[src/rtl/iob_fp_f2i.sv]
// Pipelined IEEE-754 float to signed integer converter, round to nearest even.
// Three register stages (unpack, align, round/saturate); one operand per cycle.
module iob_fp_f2i #(
    parameter int unsigned DATA_W = 32,
    parameter int unsigned EXP_W  = 8,
    parameter int unsigned INT_W  = 32
) (
    input  logic              clk_i,
    input  logic              rst_i,
    input  logic              start_i,
    input  logic [DATA_W-1:0] op_i,
    output logic              done_o,
    output logic [INT_W-1:0]  res_o,
    output logic              overflow_o,
    output logic              invalid_o,
    output logic              inexact_o
);

    localparam int unsigned MAN_W  = DATA_W - EXP_W;
    localparam int unsigned FRAC_W = MAN_W - 1;
    localparam int unsigned BIAS   = 2 ** (EXP_W - 1) - 1;
    localparam int signed   MSB_POS = int'(MAN_W) - 1;
    localparam int signed   INT_LIM = int'(INT_W);

    localparam logic [INT_W:0]   NEG_LIM = (INT_W + 1)'(1) << (INT_W - 1);
    localparam logic [INT_W:0]   POS_LIM = NEG_LIM - (INT_W + 1)'(1);
    localparam logic [INT_W-1:0] SAT_POS = {1'b0, {(INT_W - 1){1'b1}}};
    localparam logic [INT_W-1:0] SAT_NEG = {1'b1, {(INT_W - 1){1'b0}}};

    // ---------------- stage 1: unpack ----------------
    logic              s1_valid;
    logic              s1_sign;
    logic [EXP_W-1:0]  s1_exp;
    logic [MAN_W-1:0]  s1_man;
    logic              s1_nan;
    logic              s1_inf;

    logic              in_sign_c;
    logic [EXP_W-1:0]  in_exp_c;
    logic [FRAC_W-1:0] in_frac_c;

    always_comb begin
        in_sign_c = op_i[DATA_W-1];
        in_exp_c  = op_i[DATA_W-2 -: EXP_W];
        in_frac_c = op_i[FRAC_W-1:0];
    end

    always_ff @(posedge clk_i or posedge rst_i) begin
        if (rst_i) begin
            s1_valid <= 1'b0;
            s1_sign  <= 1'b0;
            s1_exp   <= '0;
            s1_man   <= '0;
            s1_nan   <= 1'b0;
            s1_inf   <= 1'b0;
        end else begin
            s1_valid <= start_i;
            if (start_i) begin
                s1_sign <= in_sign_c;
                s1_exp  <= in_exp_c;
                s1_man  <= {(in_exp_c != '0), in_frac_c};
                s1_nan  <= (&in_exp_c) & (|in_frac_c);
                s1_inf  <= (&in_exp_c) & ~(|in_frac_c);
            end
        end
    end

    // ---------------- stage 2: align ----------------
    logic                s2_valid;
    logic                s2_sign;
    logic                s2_nan;
    logic                s2_inf;
    logic                s2_pre_ovf;
    logic [INT_W-1:0]    s2_mag;
    logic                s2_guard;
    logic                s2_sticky;

    logic signed [31:0]  unb_exp;
    logic [31:0]         rsh;
    logic [2*MAN_W-1:0]  ext;
    logic [INT_W-1:0]    mag_c;
    logic                guard_c;
    logic                sticky_c;
    logic                pre_ovf_c;

    // Right shifts push the dropped bits into the low half of ext so guard
    // and sticky fall out of fixed bit positions; out-of-range skips shifting.
    always_comb begin
        unb_exp   = 32'(s1_exp) - 32'(BIAS);
        rsh       = '0;
        ext       = '0;
        mag_c     = '0;
        guard_c   = 1'b0;
        sticky_c  = 1'b0;
        pre_ovf_c = 1'b0;
        if (unb_exp >= INT_LIM) begin
            pre_ovf_c = 1'b1;
        end else if (unb_exp < 0) begin
            guard_c  = (unb_exp == -1) & s1_man[MAN_W-1];
            sticky_c = (unb_exp == -1) ? (|s1_man[MAN_W-2:0]) : (|s1_man);
        end else if (unb_exp < MSB_POS) begin
            rsh      = 32'(MSB_POS - unb_exp);
            ext      = {s1_man, MAN_W'(0)} >> rsh;
            mag_c    = INT_W'(ext[2*MAN_W-1:MAN_W]);
            guard_c  = ext[MAN_W-1];
            sticky_c = |ext[MAN_W-2:0];
        end else begin
            mag_c = INT_W'(s1_man) << 32'(unb_exp - MSB_POS);
        end
    end

    always_ff @(posedge clk_i or posedge rst_i) begin
        if (rst_i) begin
            s2_valid   <= 1'b0;
            s2_sign    <= 1'b0;
            s2_nan     <= 1'b0;
            s2_inf     <= 1'b0;
            s2_pre_ovf <= 1'b0;
            s2_mag     <= '0;
            s2_guard   <= 1'b0;
            s2_sticky  <= 1'b0;
        end else begin
            s2_valid <= s1_valid;
            if (s1_valid) begin
                s2_sign    <= s1_sign;
                s2_nan     <= s1_nan;
                s2_inf     <= s1_inf;
                s2_pre_ovf <= pre_ovf_c;
                s2_mag     <= mag_c;
                s2_guard   <= guard_c;
                s2_sticky  <= sticky_c;
            end
        end
    end

    // ---------------- stage 3: round, sign, saturate ----------------
    logic             inc_c;
    logic [INT_W:0]   mag_r_c;
    logic [INT_W-1:0] mag_lo_c;
    logic [INT_W-1:0] signed_c;
    logic             ovf_c;

    always_comb begin
        inc_c    = s2_guard & (s2_sticky | s2_mag[0]);
        mag_r_c  = {1'b0, s2_mag} + (INT_W + 1)'(inc_c);
        mag_lo_c = mag_r_c[INT_W-1:0];
        signed_c = s2_sign ? (~mag_lo_c + INT_W'(1)) : mag_lo_c;
        ovf_c    = s2_inf | s2_pre_ovf | (mag_r_c > (s2_sign ? NEG_LIM : POS_LIM));
    end

    always_ff @(posedge clk_i or posedge rst_i) begin
        if (rst_i) begin
            done_o     <= 1'b0;
            res_o      <= '0;
            overflow_o <= 1'b0;
            invalid_o  <= 1'b0;
            inexact_o  <= 1'b0;
        end else begin
            done_o <= s2_valid;
            if (s2_valid) begin
                if (s2_nan) begin
                    res_o      <= SAT_POS;
                    overflow_o <= 1'b0;
                    invalid_o  <= 1'b1;
                    inexact_o  <= 1'b0;
                end else if (ovf_c) begin
                    res_o      <= s2_sign ? SAT_NEG : SAT_POS;
                    overflow_o <= 1'b1;
                    invalid_o  <= 1'b0;
                    inexact_o  <= 1'b0;
                end else begin
                    res_o      <= signed_c;
                    overflow_o <= 1'b0;
                    invalid_o  <= 1'b0;
                    inexact_o  <= s2_guard | s2_sticky;
                end
            end
        end
    end

endmodule

[config.mk]
export PLATFORM = ihp-sg13g2
export DESIGN_NAME = iob_fp_f2i
export DESIGN_NICKNAME = d
export VERILOG_FILES = /design/src/rtl/iob_fp_f2i.sv
export SDC_FILE = /design/constraint.sdc
export NUM_CORES = 1
export LEC_CHECK = 0
export BUFFER_PORTS_ARGS = -buffer_cell sg13g2_buf_2
export CAP_MARGIN = 20
export CORE_MARGIN = 20
export CORE_UTILIZATION = 40
export CTS_CLUSTER_SIZE = 7
export DETAILED_ROUTE_END_ITERATION = 10
export HOLD_SLACK_MARGIN = 0.15
export SETUP_SLACK_MARGIN = 0.05
export SYNTH_ARGS = -nofsm -noshare
export SYNTH_HDL_FRONTEND = slang
export SYNTH_SLANG_ARGS = --single-unit
[constraint.sdc]
create_clock -name clk_i -period 2.3 [get_ports clk_i]
set_input_delay 0.345 -clock clk_i [delete_from_list [all_inputs] [get_ports clk_i]]
set_output_delay 0.345 -clock clk_i [all_outputs]
set_load 0.1 [all_outputs]
==> metrics.txt, run 1 <==
outcome finished, violations left; failing checks max-fanout violations; min Tclk post-route 2140 ps; nets in the synthesized netlist 1254; Syn Inst Count 1219; Max IR drop VDD 0.0146 V; Die H 253 um; top cell type by total area after synthesis dfrbpq_1; Yosys cell types 37; fmax 467 MHz; reg2reg start s2_guard$_DFFE_PP0P_; clk slew on worst S/H paths 30 ps; synth cell count leaders 116 x nand2_1, 111 x dfrbpq_1, 98 x nor2_1; drt via density 7.07; Top Family by Delay on Critical Path simple AND/OR/NAND/NOR gates; vias in the first global route 9491; CP Launch Point s2_guard$_DFFE_PP0P_; DRC violations left 0; Yosys top cell area share 29.9%; initial core utilization 41.1%; IO Count 71; reg2reg end res_o[1]$_DFFE_PP0P_; sequential area share after synthesis 29.9%; DPL Wire Length 32800 um; Clock Latency Late Sink 310 ps; crit-path cells nand3_1 > nor4_2 > buf_1 > a21oi_1 > a221oi_1 > nor3_2 > and3_2 > nor3_2 > nor2_2 > buf_8 > buf_1 > a221oi_1; crit path max-delay cell type a221oi_1; largest cells by area after synthesis dfrbpq_1 30%, mux4_1 9.6%, mux2_1 8.5%; Worst EP arrival 2300 ps; nets@finish 1377; Clock Skews 14.8 ps; first-pass GRT wire length 62100 um; Levels on crit path 12; RSZ-0062 raised after global routing yes; gr usage total 8.13%; CP Buf/Inv Count 3; PD cells 368 mW/mm2; Pins Over Slew Limit 0; FF-to-FF path depth 12; total iterations of the first detailed-routing run 5; startpoint types flop; max_slew headroom 85.6%; most numerous cell in the Yosys netlist nand2_1; number of buffers created by CTS 17; Cell Area, Synth 0.0182 mm2; WL final 40400 um; WP data required 2460 ps; Hold Crit Class primary input to flop; largest net degree at the start of global routing 17; antenna cells 0; via count 9485; RePlAce Congestion 0.534; CP Class flop to flop; clock tree root driver cell buf_8; Fin. Hold Viols 0; Top FF cell, synth dfrbpq_1; CTS sink cnt 111; max-cap viol count 0; slack of the worst reg-to-reg path 160 ps; initial antenna violation count 0; Worst setup endpoint res_o[1]$_DFFE_PP0P_; Critical Path Sink Type flop; fill cell count 2688; Final Instance Area 0.0196 mm2; Antenna Nets Post-Route 0; die area 0.0641 mm2; CTS tree built; row count 55; Well Taps 0; share of post-route cells with drive strength above 1 10.6%; final worst-path cycle share 93.0%; Synth Warn # 1; core area 0.0442 mm2; Final Setup Violations 0; Initial DRC Count 720; critical path's largest stage delay 260 ps; Final Power 7.19 mW; max-fanout violation count 1; Synth Register Bits 111; wire length per cell 30.1 um; Max H-tree Level 4; Max clock buf depth 2; Hold Path Stages 3; critical path fanouts, max 8; leakage dissipation 1640 nW; Port Buffers 70; Cell Area, Placed 0.0186 mm2; Mean Syn Cell Area 14.9 um2; remaining global-route overflow 0; die span in x 253 um; Worst-Margin Slew 361 ps; area grow syn2layout 7.69%
worst reg2reg max path: cells and delay by family, from the launching register on:
family,cells,stage delay (ps)
AND/OR/NAND/NOR,6,870
buffers and inverters,3,380
AO/OA/AOI/OAI,3,510
flip-flops,1,240
stage by stage:
| stage | setup TNS (ps) | setup WS [ps] | hold slack [ps] | cells | util (%) |
|---|---|---|---|---|---|
| final | 0 | 160 | 209 | 1341 | 44.3 |
| after global routing | -5.56 | -5.56 | 200 | 1341 | 44.3 |
| after detailed placement | 0 | 50.6 | 286 | 1309 | 42.1 |
| after global placement | 0 | 144 | 287 | 1309 | 42.1 |
| after floorplan | 0 | 456 | 191 | 1219 | - |
| after CTS | 0 | 70.7 | 193 | 1328 | 43.9 |
repair_timing:
item	in CTS	in global routing
endpoints found under the hold margin	0	0
resized for setup	0	19
hold buffers	0	0
endpoints found under the setup margin	1	30
setup buffers	1	13
pin swaps	1	10
cloned	0	0
sequential cells by signal (all words and copies together), names as in the netlist, 8 cells and up:
| signal | cells |
|---|---|
| s2_mag | 32 |
| res_o | 32 |
| s1_man | 24 |
| s1_exp | 8 |
placed cells by master (no fill, tap or decap), drive strengths merged:
cell / synthesis / routed
a21o: 19 / 19
a21oi: 69 / 69
a221oi: 52 / 52
a22oi: 39 / 39
and2: 26 / 26
and3: 12 / 12
and4: 10 / 10
buf: 153 / 274
dfrbpq: 111 / 111
inv: 61 / 62
mux2: 85 / 85
mux4: 46 / 46
nand2: 116 / 116
nand2b: 15 / 15
nand3: 46 / 46
nand3b: 5 / 5
nand4: 17 / 17
nor2: 100 / 100
nor2b: 8 / 8
nor3: 30 / 30
nor4: 34 / 34
o21ai: 92 / 92
or2: 9 / 9
or3: 3 / 3
or4: 7 / 7
xnor2: 45 / 45
xor2: 9 / 9
area by class of cell:
class | count | area, um2 | area share, %
clock buffers | 17 | 749 | 3.83
repair buffers | 257 | 2110 | 10.8
clock inverters | 1 | 5.44 | 0.0278
multi-input cells | 894 | 10900 | 55.7
inverters | 61 | 334 | 1.71
flip-flops and latches | 111 | 5460 | 27.9
cells by family after synthesis:
| kind of cell | synth area share (%) |
|---|---|
| AOI/OAI and AO/OA | 15.9 |
| xor gates and xnor gates | 4.31 |
| muxes | 18.1 |
| buffers and inverters | 10.3 |
| and+or+nand+nor | 21.4 |
| DFF | 29.9 |
where the power goes:
part | internal (mW) | switching, mW
Clock | 1.04 | 0.551
Combinational | 0.887 | 1.60
Sequential | 2.95 | 0.166
Total | 4.88 | 2.31
per-layer routing:
metal	track usage [%]	vias up	wire (um)
Metal1	-	4747	-
Metal2	19.1	4441	19300
Metal3	13.6	291	18900
Metal4	0.371	6	2170
Metal5	0	-	19
how the worst min path moves through the flow:
stage / endpoint / start / slack (ps)
global route: s1_man[1]$_DFFE_PP0P_ / op_i[1] / 200
global placement: inexact_o$_DFFE_PP0P_ / inexact_o$_DFFE_PP0P_ / 290
finish: s1_man[1]$_DFFE_PP0P_ / op_i[1] / 210
detailed placement: inexact_o$_DFFE_PP0P_ / inexact_o$_DFFE_PP0P_ / 290
CTS: s1_man[1]$_DFFE_PP0P_ / op_i[1] / 190
floorplan: done_o$_DFF_PP0_ / s2_valid$_DFF_PP0_ / 190
Power figures use the tool's default switching activity.
==> inputs of run 2 (changes only) <==
--- a/config.mk
+++ b/config.mk
@@ -5,6 +5,7 @@
 export SDC_FILE = /design/constraint.sdc
 export NUM_CORES = 1
 export LEC_CHECK = 0
+export ABC_AREA = 1
 export BUFFER_PORTS_ARGS = -buffer_cell sg13g2_buf_2
 export CAP_MARGIN = 20
 export CORE_MARGIN = 20
==> metrics.txt, run 2 <==
RePlAce Congestion 0.523; non-filler instance count after layout 1999; share of post-route cells with drive strength above 1 19.8%; Logic pwr share 40.3%; Simple-Gate Fraction of Synth Area 37.2%; mux share of post-synthesis cell area 2.77%; failing checks max-fanout violations, negative setup slack; Cell Area, Placed 0.0201 mm2; nets in the synthesized netlist 1490; CTS tree built; Port Buffers 70; RSZ-0062 raised after global routing yes; Max H-tree Level 4; initial core utilization 41.3%; most common cell after layout, fill and taps aside buf_1; clk slew on worst S/H paths 30 ps; final worst-path cycle share 129%; Fin. Hold Viols 0; reported net switching power 2.49 mW; Yosys cell types 32; Final Hold Slack 191 ps; max_slew headroom 85.7%; remaining global-route overflow 0; Pint 5.17 mW; hold path start start_i; largest cells by area after synthesis dfrbpq_1 32%, nand2_1 13%, o21ai_1 9.4%; crit path max-delay cell type dfrbpq_2; Hold EP s1_valid$_DFF_PP0_; WP data required 2490 ps; fill cell count 2419; outcome finished, violations left; largest family of logic cells by synthesized area simple AND/OR/NAND/NOR gates; most frequent cells in the layout 456 x buf_1, 243 x nand2_1, 177 x o21ai_1, 124 x inv_1, 119 x buf_2; Clock Skews 11.1 ps; slack of the worst reg-to-reg path -660 ps; Mean Syn Cell Area 11.7 um2; multi-input logic area 0.0108 mm2; FF-to-FF path depth 26; Worst-Margin Slew 358 ps; row count 53; Antenna Nets Post-Route 0; Final Instance Area 0.0230 mm2; max-cap viol count 0; Largest regs res_o (32), s2_mag (32), s1_man (24); area grow syn2layout 34.9%; Sw Share 32.5%; TNS Setup -24510 ps; initial antenna violation count 0; Hold Path Stages 1; Hold Crit Class primary input to flop; die span in x 246 um; fraction of synthesized cell area in xor and xnor cells 3.66%; Synth Warn # 1; clock tree root driver cell buf_8; synth cell count leaders 300 x nand2_1, 177 x o21ai_1, 155 x nor2_1; nets@finish 2035; critical path's largest stage delay 190 ps; Critical Path Sink Type flop; Cell Area, Synth 0.0171 mm2; first-pass GRT wire length 67800 um; sequential area share after synthesis 31.9%; leakage dissipation 1270 nW; Reg area 0.00545 mm2; DPL Wire Length 33800 um; gr usage total 9.29%; Clk pwr share 20.7%; PnR worst setup slack -657 ps; Max IR drop VDD 0.0113 V; die area 0.0608 mm2; total iterations of the first detailed-routing run 5; most numerous cell in the Yosys netlist nand2_1; min Tclk post-route 2960 ps; Initial DRC Count 858; CTS sink cnt 111; IO Count 71; Top FF cell, synth dfrbpq_1; DRC violations left 0; drt via density 5.73; critical path fanouts, max 3; post-place setup slack -660 ps; Max clock buf depth 2; power share of the sequential group 39.0%; Die H 246 um; core area 0.0413 mm2; CP most frequent cell buf_1; vias in the first global route 11100; dpl cells 1849; PD cells 333 mW/mm2; antenna cells 0; Well Taps 0; Clock Latency Late Sink 310 ps; number of buffers created by CTS 17; Final Setup Violations 67; wire length per cell 21.8 um; compound-cell area share of the yosys netlist 16.1%; reg2reg end res_o[30]$_DFFE_PP0P_; reg2reg start s2_guard$_DFFE_PP0P_; WL final 43500 um; fmax 338 MHz; CP Class flop to flop; Yosys top cell area share 31.9%; Syn Inst Count 1455; Top Family by Delay on Critical Path simple AND/OR/NAND/NOR gates; largest net degree at the start of global routing 17; Pins Over Slew Limit 0; Worst EP arrival 3140 ps; via count 11500; startpoint types flop; CP Buf/Inv Count 8; max-fanout violation count 1; Synth Register Bits 111; top cell type by total area after synthesis dfrbpq_1
run 2: cell types whose count changed in the layout (fill, tap and decap cells not counted), moves of 47 or more:
cell	change
mux2_1	-59
nor2_2	+63
nand2b_1	+49
a221oi_1	-47
nand2_2	+65
nand2_1	+127
o21ai_1	+85
buf_1	+297
inv_1	+63
run 2: final cells by class:
cell class                 count  area share (%)
multi-input combinational   1118            47.1
sequential                   111            23.7
timing repair buffer         599            22.0
inverter                     153            3.94
clock buffer                  17            3.26
clock inverter                 1          0.0237
run 2: cells by family (layout without fill, tap and decap cells):
| family | Yosys count | in the layout |
|---|---|---|
| flip-flops | 111 | 111 |
| XOR/XNOR | 43 | 43 |
| buffers and inverters | 226 | 770 |
| AND/OR/NAND/NOR | 760 | 760 |
| multiplexers | 26 | 26 |
| AO/OA/AOI/OAI | 289 | 289 |
run 2: power by group through the flow:
stage,Sequential [mW],Combinational (mW),Clock [mW]
6_report,2.99,3.09,1.59
3_3_place_gp,3.00,2.62,0
5_1_grt,3.01,3.35,1.70
4_1_cts,2.98,2.91,1.62
3_5_place_dp,3.00,2.65,0
2_1_floorplan,3.43,1.41,0
run 2: metal layers:
metal / global-route usage [%] / part of all wire, % / wire, um
Metal4: 0.428 / 7.1 / 3080
Metal2: 23.0 / 50 / 21600
Metal3: 14.6 / 43 / 18800
Metal5: 0.0283 / 0.17 / 74
run 2: worst max-delay path by stage:
stage	startpoint	to	slack [ps]	cells after the start
after floorplan	s2_guard$_DFFE_PP0P_	res_o[10]$_DFFE_PP0P_	-670	23
after global placement	s2_mag[1]$_DFFE_PP0P_	res_o[27]$_DFFE_PP0P_	-500	31
after detailed placement	s2_guard$_DFFE_PP0P_	res_o[27]$_DFFE_PP0P_	-660	25
after CTS	s2_guard$_DFFE_PP0P_	res_o[3]$_DFFE_PP0P_	-590	26
after global routing	s2_guard$_DFFE_PP0P_	res_o[30]$_DFFE_PP0P_	-1020	26
final	s2_guard$_DFFE_PP0P_	res_o[30]$_DFFE_PP0P_	-660	26
run 2: timing repair:
| action | CTS | global route |
|---|---|---|
| setup endpoints to repair | 68 | 68 |
| setup buffers | 126 | 64 |
| pin swaps | 72 | 98 |
| gates resized for setup | 139 | 117 |
| hold buffers | 0 | 0 |
run 2: per-stage QoR:
stage | util, % | total power, mW
6_report | 55.8 | 7.66
3_3_place_gp | 48.8 | 5.62
3_5_place_dp | 48.8 | 5.65
2_1_floorplan | - | 4.83
4_1_cts | 54.3 | 7.51
5_1_grt | 55.8 | 8.06
==> inputs of run 3 (changes only) <==
--- a/config.mk
+++ b/config.mk
@@ -7,12 +7,13 @@
 export LEC_CHECK = 0
 export ABC_AREA = 1
 export BUFFER_PORTS_ARGS = -buffer_cell sg13g2_buf_2
-export CAP_MARGIN = 20
 export CORE_MARGIN = 20
 export CORE_UTILIZATION = 40
 export CTS_CLUSTER_SIZE = 7
 export DETAILED_ROUTE_END_ITERATION = 10
+export GPL_TIMING_DRIVEN = 1
 export HOLD_SLACK_MARGIN = 0.15
+export PLACE_DENSITY = 0.55
 export SETUP_SLACK_MARGIN = 0.05
 export SYNTH_ARGS = -nofsm -noshare
 export SYNTH_HDL_FRONTEND = slang
==> metrics.txt, run 3 (synthesized netlist as in run 2, its figures left out) <==
Fin. Hold Viols 0; Hold Crit Class primary input to flop; Initial DRC Count 683; Largest regs res_o (32), s2_mag (32), s1_man (24); hold path start op_i[19]; number of buffers created by CTS 17; Clk pwr share 21.3%; IO Count 71; reg2reg end res_o[27]$_DFFE_PP0P_; CP Class flop to flop; most frequent cells in the layout 435 x buf_1, 264 x nand2_1, 177 x o21ai_1, 133 x inv_1, 110 x dfrbpq_1; antenna cells 0; max_slew headroom 81.5%; Final Setup Violations 65; Hold Path Stages 3; Max clock buf depth 2; reported net switching power 2.44 mW; Die H 246 um; Max IR drop VDD 0.0194 V; initial antenna violation count 0; fmax 353 MHz; FF-to-FF path depth 27; PD cells 335 mW/mm2; row count 53; startpoint types flop; most common cell after layout, fill and taps aside buf_1; WP data required 2500 ps; CTS tree built; die span in x 246 um; gr usage total 9.32%; nets@finish 2003; first-pass GRT wire length 67500 um; Well Taps 0; DRC violations left 0; via count 11100; Worst-Margin Slew 464 ps; critical path fanouts, max 8; Hold EP s1_man[19]$_DFFE_PP0P_; largest net degree at the start of global routing 17; Worst EP arrival 3030 ps; RePlAce Congestion 0.525; fin util 54.7%; remaining global-route overflow 0; Critical Path Sink Type flop; DPL Wire Length 35000 um; initial core utilization 41.3%; PnR worst setup slack -532 ps; CTS sink cnt 111; leakage dissipation 1270 nW; non-filler instance count after layout 1967; Antenna Nets Post-Route 0; total iterations of the first detailed-routing run 4; clk slew on worst S/H paths 30 ps; Sw Share 32.3%; min Tclk post-route 2830 ps; die area 0.0608 mm2; vias in the first global route 11100; max-cap viol count 0; fill cell count 2558; reg2reg start s2_guard$_DFFE_PP0P_; final worst-path cycle share 123%; clock tree root driver cell buf_8; RSZ-0062 raised after global routing yes; share of post-route cells with drive strength above 1 16.7%; failing checks max-fanout violations, negative setup slack; max-fanout violation count 1; core area 0.0413 mm2; wire length per cell 21.8 um; outcome finished, violations left; area grow syn2layout 32.4%; Port Buffers 70; dpl cells 1870; Pins Over Slew Limit 0; drt via density 5.63; power share of the sequential group 39.3%; Logic pwr share 39.4%; Clock Skews 23.0 ps; WL final 42900 um; Final Power 7.57 mW; slack of the worst reg-to-reg path -530 ps; Clock Latency Late Sink 320 ps; Max H-tree Level 4; Pint 5.13 mW
==> run 3: how the worst max path moves through the flow <==
stage                               start                    end  depth (start not counted)
floorplan            s2_guard$_DFFE_PP0P_  res_o[10]$_DFFE_PP0P_                         23
global placement    s2_mag[1]$_DFFE_PP0P_   res_o[5]$_DFFE_PP0P_                         24
detailed placement   s2_guard$_DFFE_PP0P_   res_o[2]$_DFFE_PP0P_                         24
CTS                  s2_guard$_DFFE_PP0P_   res_o[4]$_DFFE_PP0P_                         27
global route        s2_mag[1]$_DFFE_PP0P_  res_o[13]$_DFFE_PP0P_                         27
finish               s2_guard$_DFFE_PP0P_  res_o[27]$_DFFE_PP0P_                         27
==> run 3: repair_timing <==
| action | CTS | global route |
|---|---|---|
| pin swaps | 48 | 72 |
| endpoints found under the setup margin | 68 | 68 |
| gates resized for setup | 108 | 68 |
| setup buffers | 86 | 31 |
| endpoints found under the hold margin | 0 | 3 |
| hold buffers | 0 | 3 |
==> run 3: area by class of cell <==
class / count / area [um2] / area share, %
Clock buffer: 17 / 749 / 3.32
Clock inverter: 1 / 5.44 / 0.0241
Inverter: 153 / 889 / 3.94
Multi-Input combinational cell: 1118 / 10700 / 47.2
Sequential cell: 111 / 5440 / 24.1
Timing Repair Buffer: 567 / 4830 / 21.4
==> run 3: critical path, stage by stage, from the launching register on <==
cell      delay, ps
dfrbpq_1        190
nand2_2          60
nor3_2          100
nand4_1         160
nor3_2          100
nand4_1         160
nor3_2          120
nand4_1         160
nor3_2          120
nand4_1         150
nor3_2          130
nand3_1         110
buf_4           100
nor2_2           50
nand2_2          80
xnor2_1         130
nor2_2           80
nand2_2          70
nand2_2          40
nand3_1          80
nand2_2          80
nand2_2          60
nand2_2          50
nand2_2          60
buf_4           130
buf_16           90
nor2b_2          40
nor2b_1          30
==> run 3: per-layer routing <==
layer | global-route usage (%) | share of wire (%) | vias to the layer above | wire (um)
Metal2 | 23.4 | 51 | 4866 | 21900
Metal1 | - | - | 5867 | -
Metal5 | 0 | 0.0023 | - | 1
Metal3 | 14.2 | 42 | 341 | 17900
Metal4 | 0.820 | 7.3 | 2 | 3140
==> run 3: per-stage QoR <==
| stage | instance area, um2 | worst slack (ps) | TNS, ps | hold WS, ps |
|---|---|---|---|---|
| 3_5_place_dp | 20400 | -608 | -26680 | 212 |
| 4_1_cts | 22200 | -531 | -18520 | 151 |
| 6_report | 22600 | -532 | -20450 | 199 |
| 3_3_place_gp | 20400 | -519 | -23490 | 211 |
| 2_1_floorplan | 17100 | -671 | -22120 | 191 |
| 5_1_grt | 22600 | -800 | -37610 | 149 |
==> run 3: power groups by stage <==
stage,Combinational [mW],Clock (mW),Sequential [mW]
3_3_place_gp,2.68,0,3.00
2_1_floorplan,1.41,0,3.43
3_5_place_dp,2.70,0,3.00
4_1_cts,2.89,1.66,2.98
6_report,2.98,1.61,2.98
5_1_grt,3.26,1.73,3.00
